**src/rtl/gtf_qpll_supervisor.sv**
```systemverilog
// gtf_qpll_supervisor: power-up, reset and lock supervisor for GTF QPLLs.
// One shared clock, one independent sequencer per PLL.
module gtf_qpll_supervisor #(
  parameter int NUM_PLL      = 2,
  parameter int RST_CYCLES   = 64,
  parameter int LOCK_TIMEOUT = 65536,
  parameter int LOCK_FILTER  = 16,
  parameter int MAX_RETRY    = 3
) (
  input  logic                   gtf_cm_drpclk,
  input  logic                   gtf_cm_reset,
  input  logic [NUM_PLL-1:0]     pll_enable,
  input  logic [NUM_PLL-1:0]     qpll_lock,
  input  logic [NUM_PLL-1:0]     qpll_refclklost,
  output logic [NUM_PLL-1:0]     qpll_pd,
  output logic [NUM_PLL-1:0]     qpll_reset,
  output logic [NUM_PLL-1:0]     qpll_locken,
  output logic [NUM_PLL-1:0]     pll_ready,
  output logic [NUM_PLL-1:0]     pll_fail,
  output logic [3*NUM_PLL-1:0]   pll_state,
  output logic [8*NUM_PLL-1:0]   lock_loss_cnt
);

  localparam int TMAX = (RST_CYCLES > LOCK_TIMEOUT) ?
                        RST_CYCLES : LOCK_TIMEOUT;
  localparam int TW = $clog2(TMAX) + 1;
  localparam int FW = $clog2(LOCK_FILTER) + 1;
  localparam int RW = $clog2(MAX_RETRY) + 1;

  typedef enum logic [2:0] {
    ST_OFF   = 3'd0,
    ST_PDREL = 3'd1,
    ST_LWAIT = 3'd2,
    ST_READY = 3'd3,
    ST_HOLD  = 3'd4,
    ST_FAIL  = 3'd5
  } st_e;

  logic [NUM_PLL-1:0] lock_s1_q, lock_s2_q;
  logic [NUM_PLL-1:0] rcl_s1_q, rcl_s2_q;

  // Two-flop synchronisers for the asynchronous PLL status inputs
  always_ff @(posedge gtf_cm_drpclk) begin
    if (gtf_cm_reset) begin
      lock_s1_q <= '0;
      lock_s2_q <= '0;
      rcl_s1_q  <= '0;
      rcl_s2_q  <= '0;
    end else begin
      lock_s1_q <= qpll_lock;
      lock_s2_q <= lock_s1_q;
      rcl_s1_q  <= qpll_refclklost;
      rcl_s2_q  <= rcl_s1_q;
    end
  end

  for (genvar g = 0; g < NUM_PLL; g++) begin : g_pll
    st_e           state_q, state_d;
    logic [TW-1:0] tmr_q, tmr_d;
    logic [FW-1:0] flt_q, flt_d;
    logic [RW-1:0] rty_q, rty_d;
    logic [7:0]    llc_q, llc_d;
    logic          pd_q, rs_q, le_q, rd_q, fl_q;
    logic          pd_d, rs_d, le_d, rd_d, fl_d;
    logic          en, lk, rc;

    assign en = pll_enable[g];
    assign lk = lock_s2_q[g];
    assign rc = rcl_s2_q[g];

    // Next-state, timer, lock filter, retry and lock-loss bookkeeping
    always_comb begin
      state_d = state_q;
      tmr_d   = tmr_q;
      flt_d   = flt_q;
      rty_d   = rty_q;
      llc_d   = llc_q;
      if (!en) begin
        state_d = ST_OFF;
        tmr_d   = '0;
        flt_d   = '0;
        rty_d   = '0;
      end else begin
        unique case (state_q)
          ST_OFF: begin
            state_d = ST_PDREL;
            tmr_d   = '0;
            flt_d   = '0;
          end
          ST_PDREL: begin
            if (rc) begin
              state_d = ST_HOLD;
              tmr_d   = '0;
              flt_d   = '0;
            end else if (tmr_q == TW'(RST_CYCLES - 1)) begin
              state_d = ST_LWAIT;
              tmr_d   = '0;
              flt_d   = '0;
            end else begin
              tmr_d = tmr_q + 1'b1;
            end
          end
          ST_LWAIT: begin
            if (rc) begin
              state_d = ST_HOLD;
              tmr_d   = '0;
              flt_d   = '0;
            end else begin
              if (!lk)
                flt_d = '0;
              else if (flt_q != FW'(LOCK_FILTER))
                flt_d = flt_q + 1'b1;
              if (tmr_q != TW'(LOCK_TIMEOUT))
                tmr_d = tmr_q + 1'b1;
              // filter completion beats a coincident timeout
              if (lk && flt_q == FW'(LOCK_FILTER - 1)) begin
                state_d = ST_READY;
                rty_d   = '0;
                tmr_d   = '0;
                flt_d   = '0;
              end else if (tmr_q == TW'(LOCK_TIMEOUT - 1)) begin
                tmr_d = '0;
                flt_d = '0;
                if (rty_q < RW'(MAX_RETRY)) begin
                  rty_d   = rty_q + 1'b1;
                  state_d = ST_PDREL;
                end else begin
                  state_d = ST_FAIL;
                end
              end
            end
          end
          ST_READY: begin
            if (rc) begin
              state_d = ST_HOLD;
            end else if (!lk) begin
              state_d = ST_PDREL;
              tmr_d   = '0;
              if (llc_q != 8'hFF)
                llc_d = llc_q + 1'b1;
            end
          end
          ST_HOLD: begin
            if (!rc) begin
              state_d = ST_PDREL;
              tmr_d   = '0;
            end
          end
          ST_FAIL: begin
            state_d = ST_FAIL;
          end
          default: begin
            state_d = ST_OFF;
          end
        endcase
      end
    end

    // Decode PLL control pins from the upcoming state
    always_comb begin
      pd_d = 1'b1;
      rs_d = 1'b1;
      le_d = 1'b0;
      rd_d = 1'b0;
      fl_d = 1'b0;
      unique case (state_d)
        ST_PDREL: pd_d = 1'b0;
        ST_LWAIT: begin
          pd_d = 1'b0;
          rs_d = 1'b0;
          le_d = 1'b1;
        end
        ST_READY: begin
          pd_d = 1'b0;
          rs_d = 1'b0;
          le_d = 1'b1;
          rd_d = 1'b1;
        end
        ST_HOLD: pd_d = 1'b0;
        ST_FAIL: fl_d = 1'b1;
        default: ;
      endcase
    end

    // State, counters and registered outputs
    always_ff @(posedge gtf_cm_drpclk) begin
      if (gtf_cm_reset) begin
        state_q <= ST_OFF;
        tmr_q   <= '0;
        flt_q   <= '0;
        rty_q   <= '0;
        llc_q   <= '0;
        pd_q    <= 1'b1;
        rs_q    <= 1'b1;
        le_q    <= 1'b0;
        rd_q    <= 1'b0;
        fl_q    <= 1'b0;
      end else begin
        state_q <= state_d;
        tmr_q   <= tmr_d;
        flt_q   <= flt_d;
        rty_q   <= rty_d;
        llc_q   <= llc_d;
        pd_q    <= pd_d;
        rs_q    <= rs_d;
        le_q    <= le_d;
        rd_q    <= rd_d;
        fl_q    <= fl_d;
      end
    end

    assign qpll_pd[g]              = pd_q;
    assign qpll_reset[g]           = rs_q;
    assign qpll_locken[g]          = le_q;
    assign pll_ready[g]            = rd_q;
    assign pll_fail[g]             = fl_q;
    assign pll_state[3*g +: 3]     = state_q;
    assign lock_loss_cnt[8*g +: 8] = llc_q;
  end

endmodule

```
**config.mk**
```make
export PLATFORM = ihp-sg13g2
export DESIGN_NAME = gtf_qpll_supervisor
export DESIGN_NICKNAME = d
export VERILOG_FILES = /design/src/rtl/gtf_qpll_supervisor.sv
export SDC_FILE = /design/constraint.sdc
export NUM_CORES = 1
export LEC_CHECK = 0
export CORE_ASPECT_RATIO = 2
export CORE_UTILIZATION = 45
export DETAILED_ROUTE_END_ITERATION = 16
export DONT_BUFFER_PORTS = 1
export GPL_TIMING_DRIVEN = 0
export SYNTH_ARGS = -nofsm -noshare
export SYNTH_HDL_FRONTEND = slang
export SYNTH_SLANG_ARGS = --single-unit
```
**constraint.sdc**
```tcl
create_clock -name gtf_cm_drpclk -period 3.1 [get_ports gtf_cm_drpclk]
set_input_delay 0.62 -clock gtf_cm_drpclk [delete_from_list [all_inputs] [get_ports gtf_cm_drpclk]]
set_output_delay 0.62 -clock gtf_cm_drpclk [all_outputs]
set_load 0.03 [all_outputs]
```
**ihp-sg13g2_excerpts/config.mk**
```make
# From ihp-sg13g2/config.mk (excerpt)
# The design's config.mk overrides what is set with ?=.
export DONT_USE_CELLS += \
sg13g2_lgcp_1 \
sg13g2_sighold \
sg13g2_slgcp_1 \
sg13g2_dfrbp_2
export MIN_ROUTING_LAYER    ?= Metal2
export MAX_ROUTING_LAYER    ?= Metal5
```
**ihp-sg13g2_excerpts/tech.lef**
```lef
# From ihp-sg13g2/lef/sg13g2_tech.lef (excerpt)
LAYER Metal1
  TYPE ROUTING ;
  DIRECTION HORIZONTAL ;
  PITCH 0.42 ;
  WIDTH 0.16 ;
END Metal1
LAYER Metal2
  TYPE ROUTING ;
  DIRECTION VERTICAL ;
  PITCH 0.48 ;
  WIDTH 0.20 ;
END Metal2
LAYER Metal3
  TYPE ROUTING ;
  DIRECTION HORIZONTAL ;
  PITCH 0.42 ;
  WIDTH 0.20 ;
END Metal3
LAYER Metal4
  TYPE ROUTING ;
  DIRECTION VERTICAL ;
  PITCH 0.48 ;
  WIDTH 0.20 ;
END Metal4
LAYER Metal5
  TYPE ROUTING ;
  DIRECTION HORIZONTAL ;
  PITCH 0.42 ;
  WIDTH 0.20 ;
END Metal5
# From ihp-sg13g2/lef/sg13g2_stdcell.lef (excerpt)
SITE CoreSite
  CLASS CORE ;
  SIZE 0.48 BY 3.78 ;
END CoreSite
```
**ihp-sg13g2_excerpts/setRC.tcl**
```tcl
# From ihp-sg13g2/setRC.tcl (excerpt)
# kohm/um and pF/um, for estimates until the routed wires are extracted.
set_layer_rc -layer Metal2 -resistance 2.53519E-03 -capacitance 1.69121E-04
set_layer_rc -layer Metal3 -resistance 1.54329E-03 -capacitance 1.82832E-04
set_layer_rc -layer Metal4 -resistance 6.31424E-04 -capacitance 1.66454E-04
set_layer_rc -layer Metal5 -resistance 6.84051E-04 -capacitance 8.57431E-05
set_wire_rc -signal -resistance 2.07259E-03 -capacitance 1.73072E-04
set_wire_rc -clock -resistance 2.48603E-03 -capacitance 1.44812E-04
```
**ihp-sg13g2_excerpts/cells.lib**
```liberty
/* Parts of the Liberty data used for synthesis and timing (excerpt, values as in the source).
   Cells: for some kinds of gate, the type with the most instances after synthesis. Some cells of
   the worst setup path after synthesis are included. Some of that path's arcs have their delay
   table, with only the index points near the path's slews and loads. Where several tables fit an
   arc's edges, the slowest sets its delay; tables that set no delay on this path are left out. The
   other tables are samples, cut to their first index points. Everything else is left out. */
/* ihp-sg13g2/lib/sg13g2_stdcell_typ_1p20V_25C.lib */
library (sg13g2_stdcell_typ_1p20V_25C) {
  delay_model : table_lookup;
  capacitive_load_unit (1,pf);
  leakage_power_unit : "1pW";
  time_unit : "1ns";
  voltage_unit : "1V";
  input_threshold_pct_fall : 50;
  input_threshold_pct_rise : 50;
  nom_temperature : 25;
  nom_voltage : 1.2;
  output_threshold_pct_fall : 50;
  output_threshold_pct_rise : 50;
  slew_lower_threshold_pct_fall : 20;
  slew_lower_threshold_pct_rise : 20;
  slew_upper_threshold_pct_fall : 80;
  slew_upper_threshold_pct_rise : 80;
  operating_conditions (sg13g2_stdcell_typ_1p20V_25C) {
    process : 1;
    temperature : 25;
    voltage : 1.2;
  }
  lu_table_template (TIMING_DELAY_7x7ds1) {
    variable_1 : input_net_transition;
    variable_2 : total_output_net_capacitance;
  }
  power_lut_template (passive_POWER_7x1ds1) {
    variable_1 : input_transition_time;
  }
  cell (sg13g2_a21oi_1) {
    area : 9.072;
    cell_leakage_power : 114.477;
    pin (Y) {
      direction : "output";
      function : "!((A1*A2)+B1)";
      max_capacitance : 0.3;
    }
    pin (A1) {
      direction : "input";
      capacitance : 0.00301392;
      rise_capacitance : 0.00298592;
      fall_capacitance : 0.00304192;
    }
    pin (A2) {
      direction : "input";
      capacitance : 0.00304949;
      rise_capacitance : 0.00309582;
      fall_capacitance : 0.00300316;
    }
    pin (B1) {
      direction : "input";
      capacitance : 0.00287829;
      rise_capacitance : 0.0029488;
      fall_capacitance : 0.00280779;
    }
  }
  cell (sg13g2_dfrbpq_1) {
    area : 48.9888;
    cell_leakage_power : 510.516;
    pin (Q) {
      direction : "output";
      function : "IQ";
      max_capacitance : 0.3;
    }
    pin (CLK) {
      direction : "input";
      capacitance : 0.00276968;
      rise_capacitance : 0.00296935;
      fall_capacitance : 0.00253673;
      internal_power () {
        rise_power (passive_POWER_7x1ds1) {
          index_1 ("0.0186, 0.0966");
          values ( \
            "0.0110468, 0.0106605" \
          );
        }
      }
    }
    pin (D) {
      direction : "input";
      capacitance : 0.00141962;
      rise_capacitance : 0.00140953;
      fall_capacitance : 0.00142972;
    }
    pin (RESET_B) {
      direction : "input";
      capacitance : 0.00508666;
      rise_capacitance : 0.00509659;
      fall_capacitance : 0.00507838;
    }
    ff (IQ,IQN) {
      clear : "RESET_B'";
      clocked_on : "CLK";
      next_state : "D";
    }
  }
  cell (sg13g2_nand2_1) {
    area : 7.2576;
    cell_leakage_power : 81.2456;
    pin (Y) {
      direction : "output";
      function : "!(A*B)";
      max_capacitance : 0.3;
    }
    pin (A) {
      direction : "input";
      capacitance : 0.00288593;
      rise_capacitance : 0.00292764;
      fall_capacitance : 0.00284422;
    }
    pin (B) {
      direction : "input";
      capacitance : 0.00297812;
      rise_capacitance : 0.00309603;
      fall_capacitance : 0.0028602;
    }
  }
  cell (sg13g2_nand2b_1) {
    area : 9.072;
    pin (Y) {
      direction : "output";
      function : "!(!A_N*B)";
      max_capacitance : 0.3;
      timing () {
        related_pin : "B";
        timing_sense : negative_unate;
        timing_type : combinational;
        cell_fall (TIMING_DELAY_7x7ds1) {
          index_1 ("0.0186, 0.0966");
          index_2 ("0.001, 0.0234, 0.039");
          values ( \
            "0.0378554, 0.132506, 0.196462", \
            "0.0611691, 0.167966, 0.232847" \
          );
        }
      }
    }
    pin (A_N) {
      direction : "input";
      capacitance : 0.00224218;
      rise_capacitance : 0.0022721;
      fall_capacitance : 0.00221226;
    }
    pin (B) {
      direction : "input";
      capacitance : 0.00302537;
      rise_capacitance : 0.00314371;
      fall_capacitance : 0.00290704;
    }
  }
  cell (sg13g2_nand3_1) {
    area : 9.072;
    pin (Y) {
      direction : "output";
      function : "!(A*B*C)";
      max_capacitance : 0.3;
      timing () {
        related_pin : "C";
        timing_sense : negative_unate;
        timing_type : combinational;
        cell_fall (TIMING_DELAY_7x7ds1) {
          index_1 ("0.174, 0.3294, 0.6408");
          index_2 ("0.001, 0.0234");
          values ( \
            "0.099889, 0.250183", \
            "0.123249, 0.295429", \
            "0.153729, 0.37037" \
          );
        }
      }
    }
    pin (A) {
      direction : "input";
      capacitance : 0.00287977;
      rise_capacitance : 0.00291574;
      fall_capacitance : 0.0028438;
    }
    pin (B) {
      direction : "input";
      capacitance : 0.00300949;
      rise_capacitance : 0.00311491;
      fall_capacitance : 0.00290407;
    }
    pin (C) {
      direction : "input";
      capacitance : 0.00297917;
      rise_capacitance : 0.00310025;
      fall_capacitance : 0.00285809;
    }
  }
  cell (sg13g2_nor2_1) {
    area : 7.2576;
    cell_leakage_power : 82.9235;
    pin (Y) {
      direction : "output";
      function : "!(A+B)";
      max_capacitance : 0.3;
      timing () {
        related_pin : "B";
        timing_sense : negative_unate;
        timing_type : combinational;
        cell_rise (TIMING_DELAY_7x7ds1) {
          index_1 ("0.0186, 0.0966, 0.174");
          index_2 ("0.001, 0.0234");
          values ( \
            "0.0354437, 0.167884", \
            "0.0583183, 0.203188", \
            "0.0706742, 0.236449" \
          );
        }
      }
    }
    pin (A) {
      direction : "input";
      capacitance : 0.00304068;
      rise_capacitance : 0.00301218;
      fall_capacitance : 0.00306918;
    }
    pin (B) {
      direction : "input";
      capacitance : 0.00291906;
      rise_capacitance : 0.00299277;
      fall_capacitance : 0.00284534;
    }
  }
  cell (sg13g2_nor3_1) {
    area : 9.072;
    pin (Y) {
      direction : "output";
      function : "!(A+B+C)";
      max_capacitance : 0.3;
      timing () {
        related_pin : "B";
        timing_sense : negative_unate;
        timing_type : combinational;
        cell_rise (TIMING_DELAY_7x7ds1) {
          index_1 ("0.0186, 0.0966");
          index_2 ("0.001, 0.0234, 0.039");
          values ( \
            "0.0713288, 0.270165, 0.406929", \
            "0.0964829, 0.298894, 0.436026" \
          );
        }
      }
    }
    pin (A) {
      direction : "input";
      capacitance : 0.00301098;
      rise_capacitance : 0.00297013;
      fall_capacitance : 0.00305182;
    }
    pin (B) {
      direction : "input";
      capacitance : 0.00302226;
      rise_capacitance : 0.00301265;
      fall_capacitance : 0.00303188;
    }
    pin (C) {
      direction : "input";
      capacitance : 0.00289876;
      rise_capacitance : 0.00297618;
      fall_capacitance : 0.00282134;
    }
  }
  cell (sg13g2_o21ai_1) {
    area : 9.072;
    cell_leakage_power : 126.64;
    pin (Y) {
      direction : "output";
      function : "!((A1+A2)*B1)";
      max_capacitance : 0.3;
    }
    pin (A1) {
      direction : "input";
      capacitance : 0.00337155;
      rise_capacitance : 0.00346418;
      fall_capacitance : 0.00327892;
    }
    pin (A2) {
      direction : "input";
      capacitance : 0.0033406;
      rise_capacitance : 0.00352754;
      fall_capacitance : 0.00315366;
    }
    pin (B1) {
      direction : "input";
      capacitance : 0.00320963;
      rise_capacitance : 0.00329962;
      fall_capacitance : 0.00311964;
    }
  }
  cell (sg13g2_or4_1) {
    area : 14.5152;
    pin (X) {
      direction : "output";
      function : "(A+B+C+D)";
      max_capacitance : 0.3;
      timing () {
        related_pin : "D";
        timing_sense : positive_unate;
        timing_type : combinational;
        cell_fall (TIMING_DELAY_7x7ds1) {
          index_1 ("0.0186, 0.0966");
          index_2 ("0.001, 0.0234");
          values ( \
            "0.140717, 0.227439", \
            "0.166576, 0.253652" \
          );
        }
      }
    }
    pin (A) {
      direction : "input";
      capacitance : 0.00258785;
      rise_capacitance : 0.00260102;
      fall_capacitance : 0.00257468;
    }
    pin (B) {
      direction : "input";
      capacitance : 0.00249715;
      rise_capacitance : 0.00253225;
      fall_capacitance : 0.00246206;
    }
    pin (C) {
      direction : "input";
      capacitance : 0.00246439;
      rise_capacitance : 0.00251537;
      fall_capacitance : 0.00241342;
    }
    pin (D) {
      direction : "input";
      capacitance : 0.00238229;
      rise_capacitance : 0.00248657;
      fall_capacitance : 0.00227801;
    }
  }
  cell (sg13g2_xor2_1) {
    area : 14.5152;
    pin (X) {
      direction : "output";
      function : "(A^B)";
      max_capacitance : 0.3;
      timing () {
        related_pin : "B";
        timing_sense : positive_unate;
        timing_type : combinational;
        when : "!A";
        cell_fall (TIMING_DELAY_7x7ds1) {
          index_1 ("0.0186, 0.0966, 0.174");
          index_2 ("0.001, 0.0234, 0.039");
          values ( \
            "0.0809645, 0.141876, 0.177067", \
            "0.112178, 0.174534, 0.210026", \
            "0.133433, 0.197358, 0.233275" \
          );
        }
      }
    }
    pin (A) {
      direction : "input";
      capacitance : 0.00574527;
      rise_capacitance : 0.00581365;
      fall_capacitance : 0.00567688;
    }
    pin (B) {
      direction : "input";
      capacitance : 0.00513561;
      rise_capacitance : 0.00521677;
      fall_capacitance : 0.00505445;
    }
  }
}
```
### Cells and area after synthesis, for the excerpt's cell types

Instances and area
* dfrbpq_1: count 88, total area 4311.0 µm²
* nor2_1: count 69, total area 500.8 µm²
* o21ai_1: count 41, total area 372.0 µm²
* nand2_1: count 41, total area 297.6 µm²
* a21oi_1: count 35, total area 317.5 µm²
* nand3_1: count 28, total area 254.0 µm²
* nor3_1: count 25, total area 226.8 µm²
* nand2b_1: count 18, total area 163.3 µm²
* xor2_1: count 17, total area 246.8 µm²
* or4_1: count 4, total area 58.1 µm²
* types not in the excerpt (27): count 208, total area 2193.5 µm²
* total: count 574, total area 8941.3 µm²

### Worst setup path after synthesis, arc by arc

No wires, ideal clock.

* path kind: input-to-reg
* input arrival: 0.6200 ns

Arc by arc
* nand2b_1: arc B -> Y, edge in and out rise -> fall, input slew 0.0000 ns, fanout 1, load 0.0023 pF, cell delay 0.0375 ns
* or4_1: arc D -> X, edge in and out fall -> fall, input slew 0.0301 ns, fanout 3, load 0.0089 pF, cell delay 0.1752 ns
* nor3_1: arc B -> Y, edge in and out fall -> rise, input slew 0.0610 ns, fanout 3, load 0.0113 pF, cell delay 0.1774 ns
* nand3_1: arc C -> Y, edge in and out rise -> fall, input slew 0.1815 ns, fanout 1, load 0.0050 pF, cell delay 0.1284 ns
* xor2_1: arc B -> X, edge in and out fall -> fall, input slew 0.0933 ns, fanout 1, load 0.0028 pF, cell delay 0.1160 ns
* nor2_1: arc B -> Y, edge in and out fall -> rise, input slew 0.0548 ns, fanout 1, load 0.0014 pF, cell delay 0.0486 ns

* arrival time: 1.3031 ns
* data required time: 2.9778 ns
* path slack: 1.6746 ns

==> impl_metrics.tcl <==
set metrics [dict create \
    track_usage_pct 7.22 \
    numCtsBuffers 17 \
    critPathSlowestCell "or4_2" \
    crit_top_cell "buf_1" \
    viasPerCell 5.98 \
    whs_path_depth 1 \
    synth_top_area_cell "dfrbpq_1" \
    worstPathCellList "buf_2 -> buf_1 -> nor2_1 -> nand2_2 -> or4_2 -> buf_8 -> nand2b_2 -> buf_4 -> buf_1 -> o21ai_1 -> nor4_1" \
    io_pins 40 \
    critical_path_depth 11 \
    synth_area_leaders "dfrbpq_1 (48%), nor2_1 (5.6%), o21ai_1 (4.2%)" \
    critPathKind "reg2reg" \
    startpoint_type "flip-flop" \
    yosys_most_used_dff "dfrbpq_1" \
    finalSetupViolCount 0 \
    grt_pass1_wl_mm 25.5 \
    io_buffers 0 \
    gp_congestion 0.468 \
    place_area_um2 9700 \
    clockRootBuffer "buf_8" \
    violations "max-fanout violations" \
    drv_fanout 1 \
    coreArea_um2 19500 \
    clk_pin_slew_worst_paths_ns 0.03 \
    crit_buf_inv 5 \
    avgSynthCellArea_um2 15.6 \
    wl_per_cell_um 22.3 \
    syn_inst 574 \
    fin_area_um2 10500 \
    clkLatencyLatePin_ns 0.30 \
    finalHoldViolCount 0 \
    slowest_delay_ns 0.26 \
    drive_above_1_share_pct 7.40 \
    hold_path_class "reg2reg" \
    dpl.hpwl_mm 12.4 \
    reg2reg_slack_ns 1.23 \
    drc 0 \
    finalPower_w 0.00276 \
    yosysUniqueCellTypes 37 \
    layout.nets 705 \
    first_global_vias 4004 \
    multi_input_area_um2 4030 \
    clock_path_buffers 2 \
    grt_overflow 0 \
    worstPathRequired_ns 3.26 \
    die_area_um2 31600 \
    cap_viol_max_count 0 \
    drtPass1Iterations 5 \
    tightestPinTransition_ns 0.385 \
    cts_tree "built" \
    routed_wl_mm 15.7 \
    status "finished, violations left" \
    powerDensity_nw_per_um2 263 \
    die_h_um 234 \
    slew_viol_final 0 \
    seq_area_um2 4310 \
    floorplan.initialDensity_pct 45.8 \
    yosysSeqAreaShare_pct 48.2 \
    grt_max_degree 17 \
    path_max_fanout 8 \
    ys_warn_count 1 \
    netlist_top_cells_count "dfrbpq_1 (88), nor2_1 (69), nand2_1 (41), o21ai_1 (41), a21oi_1 (35)" \
    antenna_found_initial 0 \
    max_freq_ghz 0.535 \
    syn2layout_area_growth_pct 17.3 \
    synth.most_common_cell "dfrbpq_1" \
    final.period_utilization_pct 60.3 \
    clock_skew_ns 0.0137 \
    cts_resized 0 \
    r2r_cells 11 \
    htreeDepth 4 \
    end_kind "flip-flop" \
    placementRows 52 \
    critical-path-top-delay-family "simple AND/OR/NAND/NOR gates" \
    finalCriticalPeriod_ns 1.87 \
    vias 4206 \
    drt-initial-drc-count 313 \
    synth.cell_area_um2 8940 \
    ys_ff_latch 88 \
    synth_top_area_share_pct 48.2 \
    die_x_um 135 \
    cts_setup_buffers 0 \
    fill_cells 1120 \
    drtAntennaViolNets 0 \
    clkSinkCount 88 \
    relSlewSlack_pct 84.7 \
    rsz0062_at_grt "false" \
    ctsHoldBuffers 0 \
    tns_ns 0 \
    power.leakage_nw 609 \
    cp.arrival_ns 2.03 \
    diodes 0 \
    n_tap_cell 0 \
    vdd_drop_max_v 0.00284 \
]
[worst register-to-register path, stage delays in order (launching register included)]
cell and delay [ns]:
dfrbpq_1 0.25, buf_2 0.12, buf_1 0.13, nor2_1 0.16, nand2_2 0.13, or4_2 0.26
buf_8 0.09, nand2b_2 0.03, buf_4 0.09, buf_1 0.19, o21ai_1 0.11, nor4_1 0.15
[worst paths after layout]
path                                                     start                              to
worst max-delay path            g_pll[0].state_q[2]$_SDFF_PP0_  g_pll[0].tmr_q[6]$_SDFFE_PP0P_
worst min-delay path                    rcl_s1_q[1]$_SDFF_PP0_          rcl_s2_q[1]$_SDFF_PP0_
worst max register to register  g_pll[0].state_q[2]$_SDFF_PP0_  g_pll[0].tmr_q[6]$_SDFFE_PP0P_
worst min register to register          rcl_s1_q[1]$_SDFF_PP0_          rcl_s2_q[1]$_SDFF_PP0_
[per-layer routing]
metal   track usage, %  wire (µm)  vias up
Metal3            8.66       5330      113
Metal5               0          0        -
Metal2            21.4       9590     1910
Metal4           0.173        744        0
Metal1               -          -     2183
[cell families (layout without fill, tap and decap cells)]
family | after synthesis | after routing | synth area share, %
simple gates | 289 | 289 | 29.6
xor+xnor | 33 | 33 | 5.36
flops | 88 | 88 | 48.2
buf+inv | 71 | 113 | 6.62
other cells | 1 | 88 | 0.0812
compound gates | 92 | 92 | 10.1
[flip-flops by register name (all words and copies together) (netlist names)]
name,count
lock_s2_q,2
rcl_s1_q,2
g_pll.llc_q,16
g_pll.pd_q,2
g_pll.flt_q,10
g_pll.rd_q,2
lock_s1_q,2
g_pll.fl_q,2
g_pll.tmr_q,34
g_pll.le_q,1
g_pll.rs_q,2
g_pll.state_q,5
rcl_s2_q,2
g_pll.rty_q,6
[cell usage in the layout, fill, tap and decap left out, types with 6 or more instances in the layout]
master / n
xnor2_1: 16
nor4_1: 15
dfrbpq_1: 88
nand2b_1: 18
nand3_1: 28
or3_1: 9
nor2_1: 69
a21oi_1: 35
buf_4: 6
xor2_1: 17
a221oi_1: 8
nor3_1: 25
buf_1: 42
and2_1: 17
inv_1: 31
tiehi: 88
nand3b_1: 11
nand4_1: 14
buf_16: 16
nor2b_1: 20
nand2_1: 41
o21ai_1: 41
buf_2: 14
[final cells by class]
class	count	area share, %
Timing Repair Buffer	17	1.18
Sequential cell	88	41.1
Clock buffer	17	7.14
Inverter	23	1.19
Buffer	48	4.45
Tie cell	88	6.09
Multi-Input combinational cell	414	38.4
Clock inverter	8	0.415
[metrics by stage]
stage / hold slack, ns / util [%] / setup WS [ns] / instances
after floorplan: 0.246 / - / 1.67 / 661
after global placement: 0.250 / 49.0 / 1.48 / 661
after detailed placement: 0.249 / 49.6 / 1.15 / 678
after CTS: 0.257 / 53.7 / 1.24 / 703
after global routing: 0.264 / 53.7 / 1.15 / 703
final: 0.258 / 53.7 / 1.23 / 703
[power by group]
group | internal, W | switching [W]
clock | 0.000780 | 0.000362
sequential | 0.00154 | 0.00000422
combinational | 0.0000217 | 0.0000475
Note: power is estimated with default switching activity, not from simulation.
